This run uses the ASAP7 PDK with modified .lib files. The gates' delay, capacitance and power values were changed, so the results differ from those of the original ASAP7. The other PDK files (.lef, .gds, wire RC) are unchanged.

<file path="src/rtl/shift_add_multiplier_pkg.sv">
// Shared definitions for the shift-and-add multiplier: FSM state encodings and default data width.
// The encodings match the ones used by the adder and the ALU top.
package shift_add_multiplier_pkg;

    localparam int DATA_WIDTH = 4;

    typedef enum logic [1:0] {
        IDLE = 2'd0,
        CALC = 2'd1,
        DONE = 2'd2
    } state_t;

endpackage

</file>
<file path="src/rtl/shift_add_multiplier.sv">
// Sequential unsigned WIDTH x WIDTH shift-and-add multiplier driving an external ripple adder.
// Optional feature: define MULT_EARLY_EXIT_EN to finish zero-operand multiplies in one cycle.
module shift_add_multiplier
    import shift_add_multiplier_pkg::*;
#(
    parameter int WIDTH = DATA_WIDTH
) (
    input  logic               clk,
    input  logic               reset,
    input  logic               start,
    input  logic [WIDTH-1:0]   A_in,
    input  logic [WIDTH-1:0]   B_in,
    output logic               busy,
    output logic               done,
    output logic [2*WIDTH-1:0] P,
    output logic [WIDTH-1:0]   add_A,
    output logic [WIDTH-1:0]   add_B,
    output logic               add_CarryIN,
    input  logic [WIDTH-1:0]   add_Y,
    input  logic               add_CarryOUT
);

    localparam int CW = $clog2(WIDTH + 1);
    localparam logic [CW-1:0] LAST_CNT = CW'(WIDTH - 1);

    state_t             state_r;
    state_t             state_nxt_s;
    logic [WIDTH-1:0]   mcand_r;
    logic [WIDTH-1:0]   acc_hi_r;
    logic [WIDTH-1:0]   mq_r;
    logic [CW-1:0]      cnt_r;
    logic [2*WIDTH-1:0] p_r;

    logic               load_s;
    logic               iter_s;
    logic               zero_s;
    logic               last_s;
    logic               carry_s;
    logic [WIDTH-1:0]   sum_s;
    logic [2*WIDTH-1:0] shifted_s;

    // Adder operands come straight from registers so there is no input-to-output path.
    assign add_A       = acc_hi_r;
    assign add_B       = mq_r[0] ? mcand_r : {WIDTH{1'b0}};
    assign add_CarryIN = 1'b0;

    assign busy = (state_r == CALC);
    assign done = (state_r == DONE);
    assign P    = p_r;

    // State register.
    always_ff @(posedge clk or posedge reset) begin
        if (reset) begin
            state_r <= IDLE;
        end else begin
            state_r <= state_nxt_s;
        end
    end

    // Next-state decode, datapath controls and the shifted partial product.
    always_comb begin
        state_nxt_s = state_r;
        load_s      = 1'b0;
        iter_s      = 1'b0;
        zero_s      = 1'b0;
        last_s      = (cnt_r == LAST_CNT);
        if (mq_r[0]) begin
            {carry_s, sum_s} = {add_CarryOUT, add_Y};
        end else begin
            {carry_s, sum_s} = {1'b0, acc_hi_r};
        end
        // The bit leaving mq each iteration is the multiplier bit just consumed.
        shifted_s = {carry_s, sum_s, mq_r[WIDTH-1:1]};
        case (state_r)
            IDLE, DONE: begin
                if (start) begin
`ifdef MULT_EARLY_EXIT_EN
                    if ((A_in == {WIDTH{1'b0}}) || (B_in == {WIDTH{1'b0}})) begin
                        zero_s      = 1'b1;
                        state_nxt_s = DONE;
                    end else begin
                        load_s      = 1'b1;
                        state_nxt_s = CALC;
                    end
`else
                    load_s      = 1'b1;
                    state_nxt_s = CALC;
`endif
                end else begin
                    state_nxt_s = IDLE;
                end
            end
            CALC: begin
                iter_s = 1'b1;
                if (last_s) begin
                    state_nxt_s = DONE;
                end else begin
                    state_nxt_s = CALC;
                end
            end
            default: begin
                state_nxt_s = IDLE;
            end
        endcase
    end

    // Operand capture, iteration shift/accumulate and product register.
    always_ff @(posedge clk or posedge reset) begin
        if (reset) begin
            mcand_r  <= {WIDTH{1'b0}};
            acc_hi_r <= {WIDTH{1'b0}};
            mq_r     <= {WIDTH{1'b0}};
            cnt_r    <= {CW{1'b0}};
            p_r      <= {(2*WIDTH){1'b0}};
        end else if (load_s) begin
            mcand_r  <= A_in;
            mq_r     <= B_in;
            acc_hi_r <= {WIDTH{1'b0}};
            cnt_r    <= {CW{1'b0}};
        end else if (iter_s) begin
            {acc_hi_r, mq_r} <= shifted_s;
            cnt_r            <= cnt_r + CW'(1);
            if (last_s) begin
                p_r <= shifted_s;
            end
        end else if (zero_s) begin
            p_r <= {(2*WIDTH){1'b0}};
        end
    end

endmodule

</file>
<file path="config.mk">
export PLATFORM = asap7
export DESIGN_NAME = shift_add_multiplier
export DESIGN_NICKNAME = d
export VERILOG_FILES = /design/src/rtl/shift_add_multiplier_pkg.sv /design/src/rtl/shift_add_multiplier.sv
export SDC_FILE = /design/constraint.sdc
export NUM_CORES = 1
export LEC_CHECK = 0
export ABC_AREA = 1
export BUFFER_PORTS_ARGS = -buffer_cell BUFx2_ASAP7_75t_R
export CAP_MARGIN = 0
export CORE_ASPECT_RATIO = 0.7
export CORE_MARGIN = 1
export CORE_UTILIZATION = 58
export CORNER = TC
export CTS_BUF_LIST = BUFx16f_ASAP7_75t_R
export DETAILED_ROUTE_END_ITERATION = 7
export PLACE_DENSITY_LB_ADDON = 0.05
export SLEW_MARGIN = 20
export SYNTH_ARGS = -nofsm -noshare
export SYNTH_HDL_FRONTEND = slang
export SYNTH_SLANG_ARGS = --single-unit
export TC_NLDM_LIB_FILES = /design/modified/asap7sc7p5t_AO_RVT_TT_nldm_211120.lib /design/modified/asap7sc7p5t_INVBUF_RVT_TT_nldm_220122.lib /design/modified/asap7sc7p5t_OA_RVT_TT_nldm_211120.lib /design/modified/asap7sc7p5t_SIMPLE_RVT_TT_nldm_211120.lib /design/modified/asap7sc7p5t_SEQ_RVT_TT_nldm_220123.lib
</file>
<file path="constraint.sdc">
# times in ps, capacitances in fF
create_clock -name clk -period 598 [get_ports clk]
set_input_delay 29.9 -clock clk [delete_from_list [all_inputs] [get_ports clk]]
set_output_delay 29.9 -clock clk [all_outputs]
set_load 1 [all_outputs]
</file>
<file path="asap7_excerpts/config.mk">
# Some lines of asap7/config.mk
# The design's config.mk overrides what is set with ?=.
export DONT_USE_CELLS          = *x1p*_ASAP7* *xp*_ASAP7*
export DONT_USE_CELLS          += SDF* ICG*
export IO_PLACER_H             ?= M4
export IO_PLACER_V             ?= M5
export MIN_ROUTING_LAYER       ?= M2
export MIN_CLK_ROUTING_LAYER   ?= M4
export MAX_ROUTING_LAYER       ?= M7
</file>
<file path="asap7_excerpts/tech.lef">
# Some lines of asap7/lef/asap7_tech_1x_201209.lef
LAYER M1
  TYPE ROUTING ;
  DIRECTION VERTICAL ;
  PITCH 0.036 ;
  WIDTH 0.018 ;
END M1
LAYER M2
  TYPE ROUTING ;
  DIRECTION HORIZONTAL ;
  WIDTH 0.018 ;
  PITCH 0.045 0.036 ;
END M2
LAYER M3
  TYPE ROUTING ;
  DIRECTION VERTICAL ;
  PITCH 0.036 ;
  WIDTH 0.018 ;
END M3
LAYER M4
  TYPE ROUTING ;
  DIRECTION HORIZONTAL ;
  PITCH 0.048 ;
  WIDTH 0.024 ;
END M4
LAYER M5
  TYPE ROUTING ;
  DIRECTION VERTICAL ;
  PITCH 0.048 ;
  WIDTH 0.024 ;
END M5
LAYER M6
  TYPE ROUTING ;
  DIRECTION HORIZONTAL ;
  PITCH 0.064 ;
  WIDTH 0.032 ;
END M6
LAYER M7
  TYPE ROUTING ;
  DIRECTION VERTICAL ;
  PITCH 0.064 ;
  WIDTH 0.032 ;
  TYPE ROUTING ;
  DIRECTION VERTICAL ;
END M7
# Some lines of asap7/lef/asap7sc7p5t_28_R_1x_220121a.lef
SITE asap7sc7p5t
  CLASS CORE ;
  SIZE 0.054 BY 0.270 ;
END asap7sc7p5t
</file>
<file path="asap7_excerpts/setRC.tcl">
# Some lines of asap7/setRC.tcl
# Resistance in kohm and capacitance in fF, per um of wire. Final timing uses extracted values instead.
set_layer_rc -layer M2 -resistance 4.62311E-02 -capacitance 1.84542E-01
set_layer_rc -layer M3 -resistance 3.63251E-02 -capacitance 1.53955E-01
set_layer_rc -layer M4 -resistance 2.03083E-02 -capacitance 1.89434E-01
set_layer_rc -layer M5 -resistance 1.93005E-02 -capacitance 1.71593E-01
set_layer_rc -layer M6 -resistance 1.18619E-02 -capacitance 1.76146E-01
set_layer_rc -layer M7 -resistance 1.25311E-02 -capacitance 1.47030E-01
set_wire_rc -signal -resistance 3.23151E-02 -capacitance 1.73323E-01
set_wire_rc -clock -resistance 5.13971E-02 -capacitance 1.44549E-01
</file>
<file path="asap7_excerpts/modified/cells.lib">
/* modified .lib: these are not the original PDK's values */
/* An excerpt, not the whole library; the values are the modified ones that the flow read. It holds,
   for a selection of cell families, the type with the most instances after synthesis (run 1). It
   also covers part of the worst setup path after layout (run 1). Some of that path's arcs have
   their delay table, with only the index points near the path's slews and loads. The other tables
   are samples, cut to their first index points. All files have the units and conditions of the
   first. Other cells, attributes and tables are omitted. */
/* /design/modified/asap7sc7p5t_AO_RVT_TT_nldm_211120.lib (modified) */
library (asap7sc7p5t_AO_RVT_TT_nldm_211120) {
  delay_model : table_lookup;
  capacitive_load_unit (1,ff);
  leakage_power_unit : "1pW";
  time_unit : "1ps";
  voltage_unit : "1V";
  nom_voltage : 0.7;
  lu_table_template (delay_template_7x7_x1) {
    variable_1 : input_net_transition;
    variable_2 : total_output_net_capacitance;
  }
  power_lut_template (power_template_7x7_x1) {
    variable_1 : input_transition_time;
    variable_2 : total_output_net_capacitance;
  }
  cell (AOI21x1_ASAP7_75t_R) {
    area : 0.11664;
    leakage_power () {
      value : 114.263;
    }
    pin (Y) {
      direction : output;
      function : "(!A1 * !B) + (!A2 * !B)";
      timing () {
        related_pin : "A1";
        timing_sense : negative_unate;
        timing_type : combinational;
        cell_rise (delay_template_7x7_x1) {
          index_1 ("5, 10");
          index_2 ("0.36, 0.72, 1.44");
          values ( \
            "8.55295, 10.1525, 13.2259", \
            "9.85847, 11.4428, 14.5346" \
          );
        }
      }
      internal_power () {
        related_pin : "B";
        when : "(!A1 * !A2)";
        rise_power (power_template_7x7_x1) {
          index_1 ("5, 10, 20");
          index_2 ("0.36, 0.72");
          values ( \
            "0.218145, 0.221539", \
            "0.213204, 0.217426", \
            "0.212979, 0.212927" \
          );
        }
      }
    }
    pin (A1) {
      direction : input;
      capacitance : 0.967892;
    }
    pin (A2) {
      direction : input;
      capacitance : 0.838061;
    }
    pin (B) {
      direction : input;
      capacitance : 0.986902;
    }
  }
}
/* /design/modified/asap7sc7p5t_INVBUF_RVT_TT_nldm_220122.lib (modified) */
library (asap7sc7p5t_INVBUF_RVT_TT_nldm_211120) {
  lu_table_template (delay_template_7x7_x1) {
    variable_1 : input_net_transition;
    variable_2 : total_output_net_capacitance;
  }
  power_lut_template (power_template_7x7_x1) {
    variable_1 : input_transition_time;
    variable_2 : total_output_net_capacitance;
  }
  cell (BUFx2_ASAP7_75t_R) {
    area : 0.0729;
    pin (Y) {
      direction : output;
      function : "A";
      timing () {
        related_pin : "A";
        timing_sense : positive_unate;
        timing_type : combinational;
        cell_fall (delay_template_7x7_x1) {
          index_1 ("80, 160, 320");
          index_2 ("1.44, 2.88, 5.76");
          values ( \
            "72.4286, 78.7077, 88.9865", \
            "95.1692, 102.129, 113.152", \
            "125.475, 133.556, 145.784" \
          );
        }
      }
    }
    pin (A) {
      direction : input;
      capacitance : 0.464823;
    }
  }
  cell (BUFx6f_ASAP7_75t_R) {
    area : 0.1458;
    leakage_power () {
      value : 311.047;
    }
    pin (Y) {
      direction : output;
      function : "A";
    }
    pin (A) {
      direction : input;
      capacitance : 1.0465;
    }
  }
  cell (INVx1_ASAP7_75t_R) {
    area : 0.04374;
    leakage_power () {
      value : 36.8343;
    }
    pin (Y) {
      direction : output;
      function : "!A";
      internal_power () {
        related_pin : "A";
        rise_power (power_template_7x7_x1) {
          index_1 ("5, 10");
          index_2 ("0.72, 1.44, 2.88");
          values ( \
            "0.113066, 0.116024, 0.118023", \
            "0.1081, 0.110891, 0.111746" \
          );
        }
      }
    }
    pin (A) {
      direction : input;
      capacitance : 0.477345;
    }
  }
  cell (INVx4_ASAP7_75t_R) {
    area : 0.08748;
    pin (Y) {
      direction : output;
      function : "!A";
      timing () {
        related_pin : "A";
        timing_sense : negative_unate;
        timing_type : combinational;
        cell_rise (delay_template_7x7_x1) {
          index_1 ("40, 80, 160");
          index_2 ("2.88, 5.76");
          values ( \
            "18.8548, 25.4602", \
            "25.3675, 34.4204", \
            "34.2045, 46.8654" \
          );
        }
      }
    }
    pin (A) {
      direction : input;
      capacitance : 1.79907;
    }
  }
}
/* /design/modified/asap7sc7p5t_SIMPLE_RVT_TT_nldm_211120.lib (modified) */
library (asap7sc7p5t_SIMPLE_RVT_TT_nldm_211120) {
  lu_table_template (delay_template_7x7_x1) {
    variable_1 : input_net_transition;
    variable_2 : total_output_net_capacitance;
  }
  cell (AND3x1_ASAP7_75t_R) {
    area : 0.08748;
    leakage_power () {
      value : 49.3724;
    }
    pin (Y) {
      direction : output;
      function : "(A * B * C)";
      timing () {
        related_pin : "A";
        timing_sense : positive_unate;
        timing_type : combinational;
        cell_rise (delay_template_7x7_x1) {
          index_1 ("5, 10, 20");
          index_2 ("0.72, 1.44");
          values ( \
            "30.0074, 35.1893", \
            "31.7826, 37.0293", \
            "35.7092, 40.805" \
          );
        }
      }
    }
    pin (A) {
      direction : input;
      capacitance : 0.471804;
    }
    pin (B) {
      direction : input;
      capacitance : 0.442412;
    }
    pin (C) {
      direction : input;
      capacitance : 0.441832;
    }
  }
  cell (NAND2x1_ASAP7_75t_R) {
    area : 0.08748;
    leakage_power () {
      value : 57.4784;
    }
    pin (Y) {
      direction : output;
      function : "(!A) + (!B)";
      timing () {
        related_pin : "A";
        timing_sense : negative_unate;
        timing_type : combinational;
        cell_rise (delay_template_7x7_x1) {
          index_1 ("5, 10, 20");
          index_2 ("0.72, 1.44");
          values ( \
            "16.4996, 21.2127", \
            "19.2271, 24.0949", \
            "25.0436, 29.8197" \
          );
        }
      }
    }
    pin (A) {
      direction : input;
      capacitance : 1.00008;
    }
    pin (B) {
      direction : input;
      capacitance : 1.00023;
    }
  }
  cell (NOR2x1_ASAP7_75t_R) {
    area : 0.08748;
    leakage_power () {
      value : 72.2153;
    }
    pin (Y) {
      direction : output;
      function : "(!A * !B)";
    }
    pin (A) {
      direction : input;
      capacitance : 1.1015;
    }
    pin (B) {
      direction : input;
      capacitance : 1.1189;
    }
  }
  cell (NOR2x2_ASAP7_75t_R) {
    area : 0.1458;
    pin (Y) {
      direction : output;
      function : "(!A * !B)";
      timing () {
        related_pin : "B";
        timing_sense : negative_unate;
        timing_type : combinational;
        cell_fall (delay_template_7x7_x1) {
          index_1 ("20, 40");
          index_2 ("11.52, 23.04");
          values ( \
            "46.2178, 75.6825", \
            "57.4738, 86.807" \
          );
        }
      }
    }
    pin (A) {
      direction : input;
      capacitance : 2.12387;
    }
    pin (B) {
      direction : input;
      capacitance : 2.25591;
    }
  }
  cell (TIEHIx1_ASAP7_75t_R) {
    area : 0.04374;
    leakage_power () {
      value : 0.517331;
    }
    pin (H) {
      direction : output;
      function : "1";
    }
  }
  cell (XOR2x2_ASAP7_75t_R) {
    area : 0.16038;
    leakage_power () {
      value : 160.328;
    }
    pin (Y) {
      direction : output;
      function : "(A * !B) + (!A * B)";
      timing () {
        related_pin : "A";
        timing_sense : positive_unate;
        timing_type : combinational;
        when : "!B";
        cell_rise (delay_template_7x7_x1) {
          index_1 ("5, 10, 20");
          index_2 ("1.44, 2.88, 5.76");
          values ( \
            "28.8926, 33.7927, 42.1906", \
            "30.4057, 35.3024, 43.7002", \
            "33.2112, 38.0851, 46.4535" \
          );
        }
      }
    }
    pin (A) {
      direction : input;
      capacitance : 0.745878;
    }
    pin (B) {
      direction : input;
      capacitance : 0.787345;
    }
  }
}
/* /design/modified/asap7sc7p5t_SEQ_RVT_TT_nldm_220123.lib (modified) */
library (asap7sc7p5t_SEQ_RVT_TT_nldm_220123) {
  lu_table_template (delay_template_7x7) {
    variable_1 : input_net_transition;
    variable_2 : total_output_net_capacitance;
  }
  power_lut_template (passive_power_template_7x1) {
    variable_1 : input_transition_time;
  }
  cell (DFFASRHQNx1_ASAP7_75t_R) {
    area : 0.37908;
    leakage_power () {
      value : 181.79;
    }
    pin (QN) {
      direction : output;
      function : "IQN";
      timing () {
        related_pin : "CLK";
        timing_sense : non_unate;
        timing_type : rising_edge;
        cell_fall (delay_template_7x7) {
          index_1 ("5, 10, 20");
          index_2 ("2.88, 5.76, 11.52");
          values ( \
            "101.496, 121.774, 154.413", \
            "104.108, 124.385, 157.031", \
            "109.182, 129.464, 162.112" \
          );
        }
      }
    }
    pin (CLK) {
      direction : input;
      capacitance : 0.453641;
      internal_power () {
        when : "(!D * !RESETN * !SETN * !QN)";
        rise_power (passive_power_template_7x1) {
          index_1 ("5, 10, 20");
          values ( \
            "0.312406, 0.309006, 0.303297" \
          );
        }
      }
    }
    pin (D) {
      direction : input;
      capacitance : 0.550445;
    }
    pin (RESETN) {
      direction : input;
      capacitance : 0.724994;
    }
    pin (SETN) {
      direction : input;
      capacitance : 1.05786;
    }
    ff (IQN,IQNN) {
      clear : "!SETN";
      clocked_on : "CLK";
      next_state : "!D";
      preset : "!RESETN";
    }
  }
}
</file>
Results with the modified .lib:
* Word level (Yosys, flattened, before mapping)
Index checks and enable logic that the tools add are counted.
Word-level totals: bits in registers 25, output and inout bits 19, logic and storage cells 32
Operators by class: add/subtract/negate cells 1, equal/unequal tests 3, muxes and demuxes 17, bitwise operators 1, reduce and logical (&&, ||, !) cells 4
Operators with widths (number):
- $mux W4 | 6
- $mux W8 | 2
- $mux W3 | 2
- $mux W1 | 5
- $pmux W2 S2 | 1
- $add A3 B1 Y3 const B | 1
- $eq A3 B2 Y1 const B | 1
- $reduce_and A3 Y1 | 1
- $eq A2 B1 Y1 const B | 1
- $eq A2 B2 Y1 const B | 1
- $logic_not A2 Y1 | 1
- $mux W2 | 1
- $reduce_bool A2 Y1 | 1
- $reduce_or A2 Y1 | 1
- $not A1 Y1 | 1

* Longest topological paths before layout
Gate-level depths: netlist (run 1).
word-level depth 5, depth in mapped cells 6

* Worst setup path after synthesis (run 1)
OpenSTA, ideal clock, no wires.
path kind register -> register, start register state_r[1], end register cnt_r[2], data arrival time 282.7 ps, slack 272.6 ps, stages on the path, launching flop included 7, buffers on the path 1, clock period less this slack 325.4 ps, path through DFFASRHQNx1 INVx4 NOR2x2 BUFx12f AOI21x1 INVx1 AOI21x1
On the way: elaborated cells between the ends (all ways) 8
RTL lines:
- from (decl) | line shift_add_multiplier.sv:26 | state_t state_r;
- from (signal assigned) | line shift_add_multiplier.sv:56 | state_r <= state_nxt_s;
- $eq A2 B1 Y1
- via busy | line shift_add_multiplier.sv:13 | output logic busy,
- $mux W1 | line shift_add_multiplier.sv:74 | case (state_r)
- $reduce_bool A2 Y1 (no line)
- to (signal assigned) | line shift_add_multiplier.sv:113 | cnt_r <= {CW{1'b0}};
- to (signal assigned) | line shift_add_multiplier.sv:119 | cnt_r <= {CW{1'b0}};
- to (signal assigned) | line shift_add_multiplier.sv:122 | cnt_r <= cnt_r + CW'(1);
- to (decl) | line shift_add_multiplier.sv:31 | logic [CW-1:0] cnt_r;
The timed path passes the listed nets, and every way through them passes these cells. A chain may end at the register's enable or synchronous reset.

* Worst setup path after layout (run 1)
start register state_r[1], end output port busy
On the way: cells in the longest elaborated chain, start to end 1
Ends and longest elaborated chain:
- $eq A2 B1 Y1 | line shift_add_multiplier.sv:47 | assign busy = (state_r == CALC);
- to (decl) | line shift_add_multiplier.sv:13
Every way passes these cells.

* Cells and area after synthesis (run 1), for the excerpt's cell types
Cells by type:
- INVx1 | number 32, area of all instances 1.400 um2
- AOI21x1 | number 26, area of all instances 3.033 um2
- DFFASRHQNx1 | number 25, area of all instances 9.477 um2
- NOR2x1 | number 13, area of all instances 1.137 um2
- NAND2x1 | number 12, area of all instances 1.050 um2
- AND3x1 | number 4, area of all instances 0.350 um2
- BUFx6f | number 2, area of all instances 0.292 um2
- XOR2x2 | number 1, area of all instances 0.160 um2
- NOR2x2 | number 1, area of all instances 0.146 um2
- INVx4 | number 1, area of all instances 0.087 um2
- BUFx2 | number 1, area of all instances 0.073 um2
- TIEHIx1 | number 1, area of all instances 0.044 um2
- other types (11) | number 22, area of all instances 2.770 um2
- total | number 141, area of all instances 20.018 um2

* Slew, load and delay along the final worst setup path (run 1)
Extracted parasitics: loads include the wires, and delays are computed at the effective capacitance, not at the whole load.
Launch: path kind register -> output, clock arrival at the launching flip-flop 70.1 ps
Arc by arc:
- DFFASRHQNx1 | pins CLK to QN, edges rise to fall, wire delay to the input 0.0 ps, slew at the input 19.8 ps, load 5.56 fF, cell delay 127.7 ps, arrival at the output 197.8 ps
- INVx4 | pins A to Y, edges fall to rise, wire delay to the input 0.4 ps, slew at the input 85.6 ps, load 2.40 fF, cell delay 24.4 ps, arrival at the output 222.5 ps
- NOR2x2 | pins B to Y, edges rise to fall, wire delay to the input 0.2 ps, slew at the input 28.3 ps, load 15.84 fF, cell delay 60.7 ps, arrival at the output 283.4 ps
- BUFx2 | pins A to Y, edges fall to fall, wire delay to the input 2.6 ps, slew at the input 117.8 ps, load 1.11 fF, cell delay 81.6 ps, arrival at the output 367.6 ps
At the end point: data arrival time 367.7 ps, required time 568.1 ps, slack 200.4 ps

Results with the modified .lib:
==> flow_summary.ini, run 1 <==
[sta]
period_minus_slack_ps = 398
finClkSkew_ps = 3.23
setup_slack_ps = 200
tightestPinTransition_ps = 186
maxSlewViolCount = 0
finalCritPeriodShare_pct = 66.5
hold_viol_final = 0
relSlewSlack_pct = 42.0
setup_violations = 0
rsz0062_at_grt = no
max_freq_mhz = 2510
fin_tns_setup_ps = 0

[logic_synthesis]
synthAdderAreaFrac_pct = 0
synth_xor_area_share_pct = 0.801
ys_types = 23
synth-simple-area-share_pct = 14.1
yosysWarningCount = 1
synthesis.area_um2 = 20.0
synth_comb_area_leader = compound AO/OA/AOI/OAI gates
syn_inst = 141
ys_top_cells_by_count = 32 x INVx1, 26 x AOI21x1, 25 x DFFASRHQNx1
yosysTopAreaCellShare_pct = 47.3
synth-compound-area-share_pct = 24.7
synth_ff_type = DFFASRHQNx1
synth_top_area_cell = DFFASRHQNx1
synth-seq-area-share_pct = 47.3
synth_most_common_cell = INVx1
syn_area_per_cell_um2 = 0.142
async_reset_ff_share_pct = 100
synth-seq-cells = 25
yosys-top-cells-area = DFFASRHQNx1 47%, AOI21x1 15%, INVx1 7.0%

[setup_path]
critPathMaxFanout = 16
timing.rr.end = P[5]$_DFFE_PP0P_
cp.required_ps = 568
reg2regPathDepth = 5
reg2reg_setup_slack_ps = 215
rr_startpoint = mq_r[0]$_DFFE_PP0P_
worst-endpoint-arrival_ps = 368
cp-end-kind = primary output
critPathKind = flip-flop to primary output
crit_path_start_kind = flip-flop

[drt]
detail-route-antenna-nets = 0
drt_wl_total_um = 359
wl_per_cell_um = 1.52
vias = 1385
vias_per_cell = 5.87
remaining_drc_errors = 0
dr.pass1.iters = 2
drtIter0Drc = 7

[floorplanning]
num_io_pins = 35
fp.dieW_um = 9.02
die_h_um = 6.92
core_um2 = 32.0
die-area_um2 = 62.4
rows = 17
start_util_pct = 62.6

[global_route]
grt-ovfl-total = 0
grt_pass1_vias = 1379
grt_pass1_wl_um = 599
grt_max_degree = 17
grt_use_total_pct = 7.68

[finish]
num-nets-final = 219
fillerInstances = 168
area_growth_pct = 25.9
multi_input_area_um2 = 7.93
drive_above_1_share_pct = 25.2
register_area_um2 = 9.48
n_antenna_cell = 0

[place]
dp_hpwl_um = 275
place_congestion = 0.531
pre_cts_ws_ps = 219
port_buffers = 33

[clocking]
cts-root-buf = BUFx16f
cts.sinks = 25
h-tree-depth = 1
cts_tree = built
cts_buffers = 3
clock_latency_ps = 71
clockBufferDepth = 2
cts_resized = 0
clkTransAtPathRegs_ps = 20

[power_and_ir_drop]
p_clk_share_pct = 17.2
pwr-share-comb_pct = 42.9
p_int_mw = 0.181
seqPwrFrac_pct = 39.9
p_per_area_nw_per_um2 = 11800
switching_share_pct = 39.3
ir_drop_uv = 3980
leakage_nw = 11.6
power_switching_mw = 0.117

[min_path]
worstHoldStart = B_in[2]
whs_path_depth = 5
whs_endpoint = mq_r[2]$_DFFE_PP0P_
min_path_type = input port to flip-flop

[outcome]
outcome = complete, no violations

[job]
maxCapViolCount = 0
## state kept, by name, summed over array words and instances, names as in the netlist
| name | cells |
|---|---|
| P | 8 |
| cnt_r | 3 |
| mcand_r | 4 |
| state_r | 2 |
| mq_r | 4 |
| add_A | 4 |
## power groups by stage
stage | Sequential, mW | Clock (mW) | Combinational [mW]
after global routing | 0.121 | 0.0529 | 0.136
after global placement | 0.120 | 0 | 0.125
after detailed placement | 0.121 | 0 | 0.128
after floorplan | 0.115 | 0 | 0.115
after CTS | 0.119 | 0.0514 | 0.129
final | 0.119 | 0.0512 | 0.128
## how the worst max path moves through the flow
stage                              start              endpoint  depth (start not counted)
floorplan           state_r[1]$_DFF_PP0_  cnt_r[2]$_DFFE_PP0P_                          6
global placement     mq_r[0]$_DFFE_PP0P_      P[5]$_DFFE_PP0P_                          5
detailed placement   mq_r[0]$_DFFE_PP0P_      P[5]$_DFFE_PP0P_                          5
CTS                 state_r[1]$_DFF_PP0_                  busy                          3
global route        state_r[1]$_DFF_PP0_                  busy                          3
finish              state_r[1]$_DFF_PP0_                  busy                          3
## repair_timing
item	CTS	global route
hold buffers	5	0
setup buffers	0	0
endpoints found under the hold margin	9	0
## kinds of logic (layout without fill, tap and decap cells)
kind of cell,after synthesis,after routing
flip-flops,25,25
XOR/XNOR,1,1
buffers and inverters,42,79
AND/OR/NAND/NOR,31,31
AO/OA/AOI/OAI,40,40
other,2,26
## critical path: stages, from the launching register on
cell         delay (ps)
DFFASRHQNx1         128
INVx4                24
NOR2x2               61
BUFx2                82
## stage by stage
| step | instance area (µm²) | total power, mW | utilization (%) | cells | hold WS (ps) |
|---|---|---|---|---|---|
| detailed placement | 23.8 | 0.248 | 74.6 | 227 | 49.9 |
| floorplan | 21.1 | 0.230 | - | 165 | 33.8 |
| CTS | 25.2 | 0.300 | 78.8 | 236 | 4.12 |
| global route | 25.2 | 0.310 | 78.8 | 236 | 4.50 |
| finish | 25.2 | 0.299 | 78.8 | 236 | 3.20 |
| global placement | 23.5 | 0.245 | 73.6 | 225 | 64.4 |
## metal layers
layer  GRT usage, %  routed length (µm)  vias to the layer above
M3             15.4                 179                       99
M4             3.47                  45                       21
M2             15.9                 115                      739
M5             2.96                  18                        0
M6                0                   0                        0
M1                -                   -                      526
M7                0                   0                        -
## cell type report
class                      count  share of cell area, %
clock buffer                   3                   3.82
timing repair buffer          40                   12.1
multi-input combinational     72                   31.5
tap                           34                   3.93
inverter                      35                   6.36
sequential                    25                   37.6
tie                           26                   4.51
clock inverter                 1                  0.174
## cell usage in the layout (no fill, tap or decap), types with 2 or more instances in the layout
cell type / count
AOI22x1: 3
AOI21x1: 26
AO31x2: 2
AND3x1: 4
AO21x1: 6
BUFx2: 38
BUFx16f: 3
NAND2x1: 12
INVx2: 2
DFFASRHQNx1: 25
INVx1: 33
AOI211x1: 2
NOR2x1: 13
BUFx6f: 2
TIEHIx1: 25
Power figures use the tool's default switching activity.
==> inputs of run 2 (changes only) <==
--- a/config.mk
+++ b/config.mk
@@ -10,7 +10,7 @@
 export CAP_MARGIN = 0
 export CORE_ASPECT_RATIO = 0.7
 export CORE_MARGIN = 1
-export CORE_UTILIZATION = 58
+export CORE_UTILIZATION = 49
 export CORNER = TC
 export CTS_BUF_LIST = BUFx16f_ASAP7_75t_R
 export DETAILED_ROUTE_END_ITERATION = 7
==> constraint.sdc (replaced) <==
# times in ps, capacitances in fF
create_clock -name clk -period 335 [get_ports clk]
set_input_delay 16.75 -clock clk [delete_from_list [all_inputs] [get_ports clk]]
set_output_delay 16.75 -clock clk [all_outputs]
set_load 1 [all_outputs]
Results with the modified .lib:
==> run 2 against run 1 <==
Sequential power grew 69%. Flip-flop and latch count is the same. Total power grew 92%.
==> flow_summary.ini, run 2 (synthesized netlist as in run 1, its figures left out) <==
[outcome]
outcome = complete, no violations

[finish]
largest_reg_flops = 8
n_antenna_cell = 0
fillerInstances = 218
finalNonFillerCells = 256
layout_commonest_cell = BUFx2
area_growth_pct = 35.3
postLayoutCoreUtil_pct = 69.8
final_cell_mix = 43 x BUFx2, 33 x INVx1, 26 x AOI21x1, 25 x DFFASRHQNx1, 25 x TIEHIx1
num-nets-final = 235
drive_above_1_share_pct = 31.2

[clocking]
clockBufferDepth = 2
clock_latency_ps = 70
cts-root-buf = BUFx16f
cts_buffers = 3
cts.sinks = 25
clkTransAtPathRegs_ps = 19
h-tree-depth = 1
cts_tree = built

[power_and_ir_drop]
p_total_mw = 0.573
p_per_area_nw_per_um2 = 21200
leakage_nw = 13.5
ir_drop_uv = 6050

[drt]
drt_wl_total_um = 353
dr.pass1.iters = 2
m4_length_um = 35
wl_m2_um = 131
vias_per_cell = 5.55
detail-route-antenna-nets = 0
vias = 1422
wl_per_cell_um = 1.38
route.m3.wl_um = 164
drtIter0Drc = 17
remaining_drc_errors = 0

[setup_path]
reg2reg_setup_slack_ps = 11
cp.required_ps = 318
critPathMaxStageDelay_ps = 117
rr_startpoint = state_r[0]$_DFF_PP0_
critPathTopFamily = flip-flops
critPathKind = flip-flop to primary output
reg2regPathDepth = 5
critPathSlowestCell = DFFASRHQNx1
worst-endpoint-arrival_ps = 318
crit_top_cell = BUFx6f
timing.rr.end = P[5]$_DFFE_PP0P_
crit_path_start_kind = flip-flop
critPathMaxFanout = 4
cp-end-kind = primary output
path_cells = NOR2x2 > BUFx6f > BUFx6f
critPathBufInv = 2

[floorplanning]
rows = 19
die_h_um = 7.35
fp.dieW_um = 9.64
die-area_um2 = 70.8
num_io_pins = 35
core_um2 = 38.8
start_util_pct = 51.6

[global_route]
grt_max_degree = 14
grt_use_total_pct = 6.84
grt-ovfl-total = 0
grt_pass1_vias = 1374
grt_pass1_wl_um = 598

[sta]
maxSlewViolCount = 0
finalCritPeriodShare_pct = 99.8
rsz0062_at_grt = yes
tightestPinTransition_ps = 105
period_minus_slack_ps = 334
max_freq_mhz = 2990
hold_viol_final = 0
finClkSkew_ps = 2.89
setup_violations = 0
setup_slack_ps = 0.658
relSlewSlack_pct = 67.3
hold_slack_ps = 0.781

[min_path]
whs_path_depth = 4
worstHoldStart = start
whs_endpoint = mq_r[3]$_DFFE_PP0P_
min_path_type = input port to flip-flop

[place]
place_inst = 237
dp_hpwl_um = 280
place_congestion = 0.527
pre_cts_ws_ps = 3.49
port_buffers = 33

[job]
maxCapViolCount = 0
## run 2: power breakdown
group | switching [mW] | total, mW | internal, mW | leakage [nW]
Clock | 0.0295 | 0.0910 | 0.0615 | 1.18
Combinational | 0.157 | 0.281 | 0.124 | 9.65
Sequential | 0.0282 | 0.201 | 0.173 | 2.70
Total | 0.214 | 0.573 | 0.358 | 13.5
## run 2: worst min-delay path: stages
cell     delay, ps
BUFx2           29
AND3x1          25
AOI21x1          9
NAND2x1         13
## run 2: metrics by stage
| step | TNS [ps] | cell area [µm²] |
|---|---|---|
| final | 0 | 27.1 |
| after CTS | -1.01 | 26.8 |
| after global routing | -6.44 | 27.1 |
| after floorplan | 0 | 21.1 |
| after global placement | 0 | 24.3 |
| after detailed placement | 0 | 24.6 |
## run 2: what timing repair did
action                                  in CTS  in global routing
hold buffers                                11                  0
hold endpoints to repair                    16                  0
pin swaps                                    1                  1
gates cloned                                 0                  0
endpoints found under the setup margin       2                  8
resized for setup                            1                  9
setup buffers                                3                  1
## run 2: worst max path at each step
| stage | start | end | slack, ps | depth (start not counted) |
|---|---|---|---|---|
| 2_1_floorplan | state_r[1]$_DFF_PP0_ | cnt_r[2]$_DFFE_PP0P_ | 10 | 6 |
| 3_3_place_gp | cnt_r[0]$_DFFE_PP0P_ | P[6]$_DFFE_PP0P_ | 9 | 4 |
| 3_5_place_dp | cnt_r[0]$_DFFE_PP0P_ | P[5]$_DFFE_PP0P_ | 3 | 4 |
| 4_1_cts | state_r[0]$_DFF_PP0_ | P[5]$_DFFE_PP0P_ | -0.9 | 5 |
| 5_1_grt | state_r[0]$_DFF_PP0_ | busy | -6 | 3 |
| 6_report | state_r[0]$_DFF_PP0_ | busy | 0.7 | 3 |
## run 2: routing by layer
metal	up-vias	share of wire, %	GRT usage (%)
M1	558	-	-
M2	754	37	15.0
M3	84	46	13.3
M4	24	9.9	2.92
M5	2	6.2	2.45
M6	0	0	0
M7	-	0	0
## run 2: layout make-up
type | count | area (µm²) | share of cell area, %
inverter | 35 | 1.60 | 5.92
tap | 38 | 1.11 | 4.09
timing repair buffer | 56 | 4.80 | 17.7
tie | 26 | 1.14 | 4.20
clock buffer | 3 | 0.962 | 3.55
clock inverter | 1 | 0.0437 | 0.162
multi-input combinational | 72 | 7.95 | 29.3
sequential | 25 | 9.48 | 35.0
==> inputs of run 3 (changes only) <==
--- a/config.mk
+++ b/config.mk
@@ -14,6 +14,7 @@
 export CORNER = TC
 export CTS_BUF_LIST = BUFx16f_ASAP7_75t_R
 export DETAILED_ROUTE_END_ITERATION = 7
+export HOLD_SLACK_MARGIN = 5.0
 export PLACE_DENSITY_LB_ADDON = 0.05
 export SLEW_MARGIN = 20
 export SYNTH_ARGS = -nofsm -noshare
Results with the modified .lib:
==> run 3 against run 2 <==
Worst setup slack worse by 0.66 ps. Non-clock buffer count rose by 3. Flip-flop and latch count did not move. First-iteration DRC count fell by 24%. Count of clock-buffer cells in the layout unchanged. Total power grew 0.19%. Die area unchanged. Clock skew up 0.40 ps. Largest power group unchanged. Sequential share of layout area down 0.28 points.
==> flow_summary.ini, run 3 (synthesized netlist as in run 1, its figures left out) <==
[outcome]
outcome = complete, no violations

[job]
maxCapViolCount = 0

[setup_path]
critPathLaunch = state_r[0]$_DFF_PP0_
cp-end-kind = primary output
reg2reg_setup_slack_ps = 9
timing.rr.end = P[5]$_DFFE_PP0P_
cp.required_ps = 318
reg2regPathDepth = 5
rr_startpoint = state_r[0]$_DFF_PP0_
worst-endpoint-arrival_ps = 318
crit_end = busy
critPathMaxFanout = 4
critPathKind = flip-flop to primary output
crit_path_start_kind = flip-flop

[floorplanning]
num_io_pins = 35
die_h_um = 7.35
fp.dieW_um = 9.64
core_um2 = 38.8
start_util_pct = 51.6
die-area_um2 = 70.8
rows = 19

[clocking]
cts-root-buf = BUFx16f
cts.sinks = 25
clock_latency_ps = 71
h-tree-depth = 1
clockBufferDepth = 2
cts_tree = built
cts_buffers = 3
clkTransAtPathRegs_ps = 20

[drt]
vias = 1441
wl_per_cell_um = 1.37
drtIter0Drc = 13
drt_wl_total_um = 355
dr.pass1.iters = 4
vias_per_cell = 5.56
detail-route-antenna-nets = 0
remaining_drc_errors = 0

[global_route]
grt-ovfl-total = 0
grt_max_degree = 14
grt_pass1_wl_um = 605
grt_use_total_pct = 6.94
grt_pass1_vias = 1386

[sta]
finalCritPeriodShare_pct = 100
setup_violations = 0
relSlewSlack_pct = 67.4
rsz0062_at_grt = yes
maxSlewViolCount = 0
max_freq_mhz = 2990
tightestPinTransition_ps = 104
period_minus_slack_ps = 335
hold_slack_ps = 7.06
hold_viol_final = 0
finClkSkew_ps = 3.29

[power_and_ir_drop]
pwr-share-comb_pct = 49.1
p_clk_share_pct = 15.8
p_int_mw = 0.359
ir_drop_uv = 6050
power_switching_mw = 0.215
leakage_nw = 13.7
seqPwrFrac_pct = 35.0
switching_share_pct = 37.4
p_per_area_nw_per_um2 = 21000

[finish]
postLayoutCoreUtil_pct = 70.4
layout_commonest_cell = BUFx2
stdcell_area_um2 = 27.3
final_cell_mix = 46 x BUFx2, 33 x INVx1, 26 x AOI21x1, 25 x DFFASRHQNx1, 25 x TIEHIx1
drive_above_1_share_pct = 32.1
largest_reg_flops = 8
n_antenna_cell = 0
area_growth_pct = 36.3
num-nets-final = 238

[place]
place_congestion = 0.527
post_dp_cell_area_um2 = 24.6
port_buffers = 33
dp_hpwl_um = 280

[min_path]
min_path_type = input port to flip-flop
[run 3: cell count changes in the layout (fill, tap and decap cells not counted)]
| cell | before | now |
|---|---|---|
| BUFx2 | 43 | 46 |
[run 3: cell type report]
type	count	area (µm²)
flip-flops and latches	25	9.48
clock buffers	3	0.962
multi-input cells	72	7.95
tie cells	26	1.14
inverters	35	1.60
repair buffers	59	5.02
fillers	220	11.5
well taps	38	1.11
clock inverters	1	0.0437
[run 3: how the worst min path moves through the flow]
stage / startpoint / endpoint / slack, ps / cells past startpoint
global route: A_in[0] / mcand_r[0]$_DFFE_PP0P_ / 7 / 3
finish: add_Y[3] / add_A[2]$_DFFE_PP0P_ / 7 / 5
floorplan: A_in[0] / mcand_r[0]$_DFFE_PP0P_ / 21 / 1
detailed placement: reset / add_A[3]$_DFFE_PP0P_ / 42 / 2
global placement: A_in[2] / mcand_r[2]$_DFFE_PP0P_ / 51 / 2
CTS: A_in[2] / mcand_r[2]$_DFFE_PP0P_ / 6 / 3
[run 3: repair_timing]
item,4_1_cts,5_1_grt
hold buffers,14,0
pin swaps,1,1
setup buffers,3,1
endpoints found under the hold margin,19,0
resized for setup,1,9
endpoints found under the setup margin,2,8
[run 3: through the flow]
stage	TNS, ps	power [mW]	worst slack [ps]	instances
finish	0	0.574	0.00278	259
floorplan	0	0.410	9.58	165
global placement	0	0.456	9.01	235
detailed placement	0	0.460	3.49	237
CTS	-1.01	0.565	-0.904	258
global route	-6.44	0.597	-6.44	259
[run 3: power by group through the flow]
stage	logic (mW)	registers (mW)	clock network (mW)
global route	0.298	0.203	0.0948
detailed placement	0.256	0.204	0
finish	0.282	0.201	0.0909
global placement	0.252	0.204	0
floorplan	0.206	0.204	0
CTS	0.271	0.201	0.0926
[run 3: routing by layer]
layer	wire (µm)	share of wire (%)	GRT usage, %
M2	130	37	15.0
M3	167	47	13.8
M4	36	10	2.92
M5	21	5.9	2.32
M6	0	0	0
M7	0	0	0
[run 3: worst max-delay path: stages, from the launching register on]
cell and delay, ps:
DFFASRHQNx1 117, NOR2x2 44, BUFx6f 51, BUFx6f 34
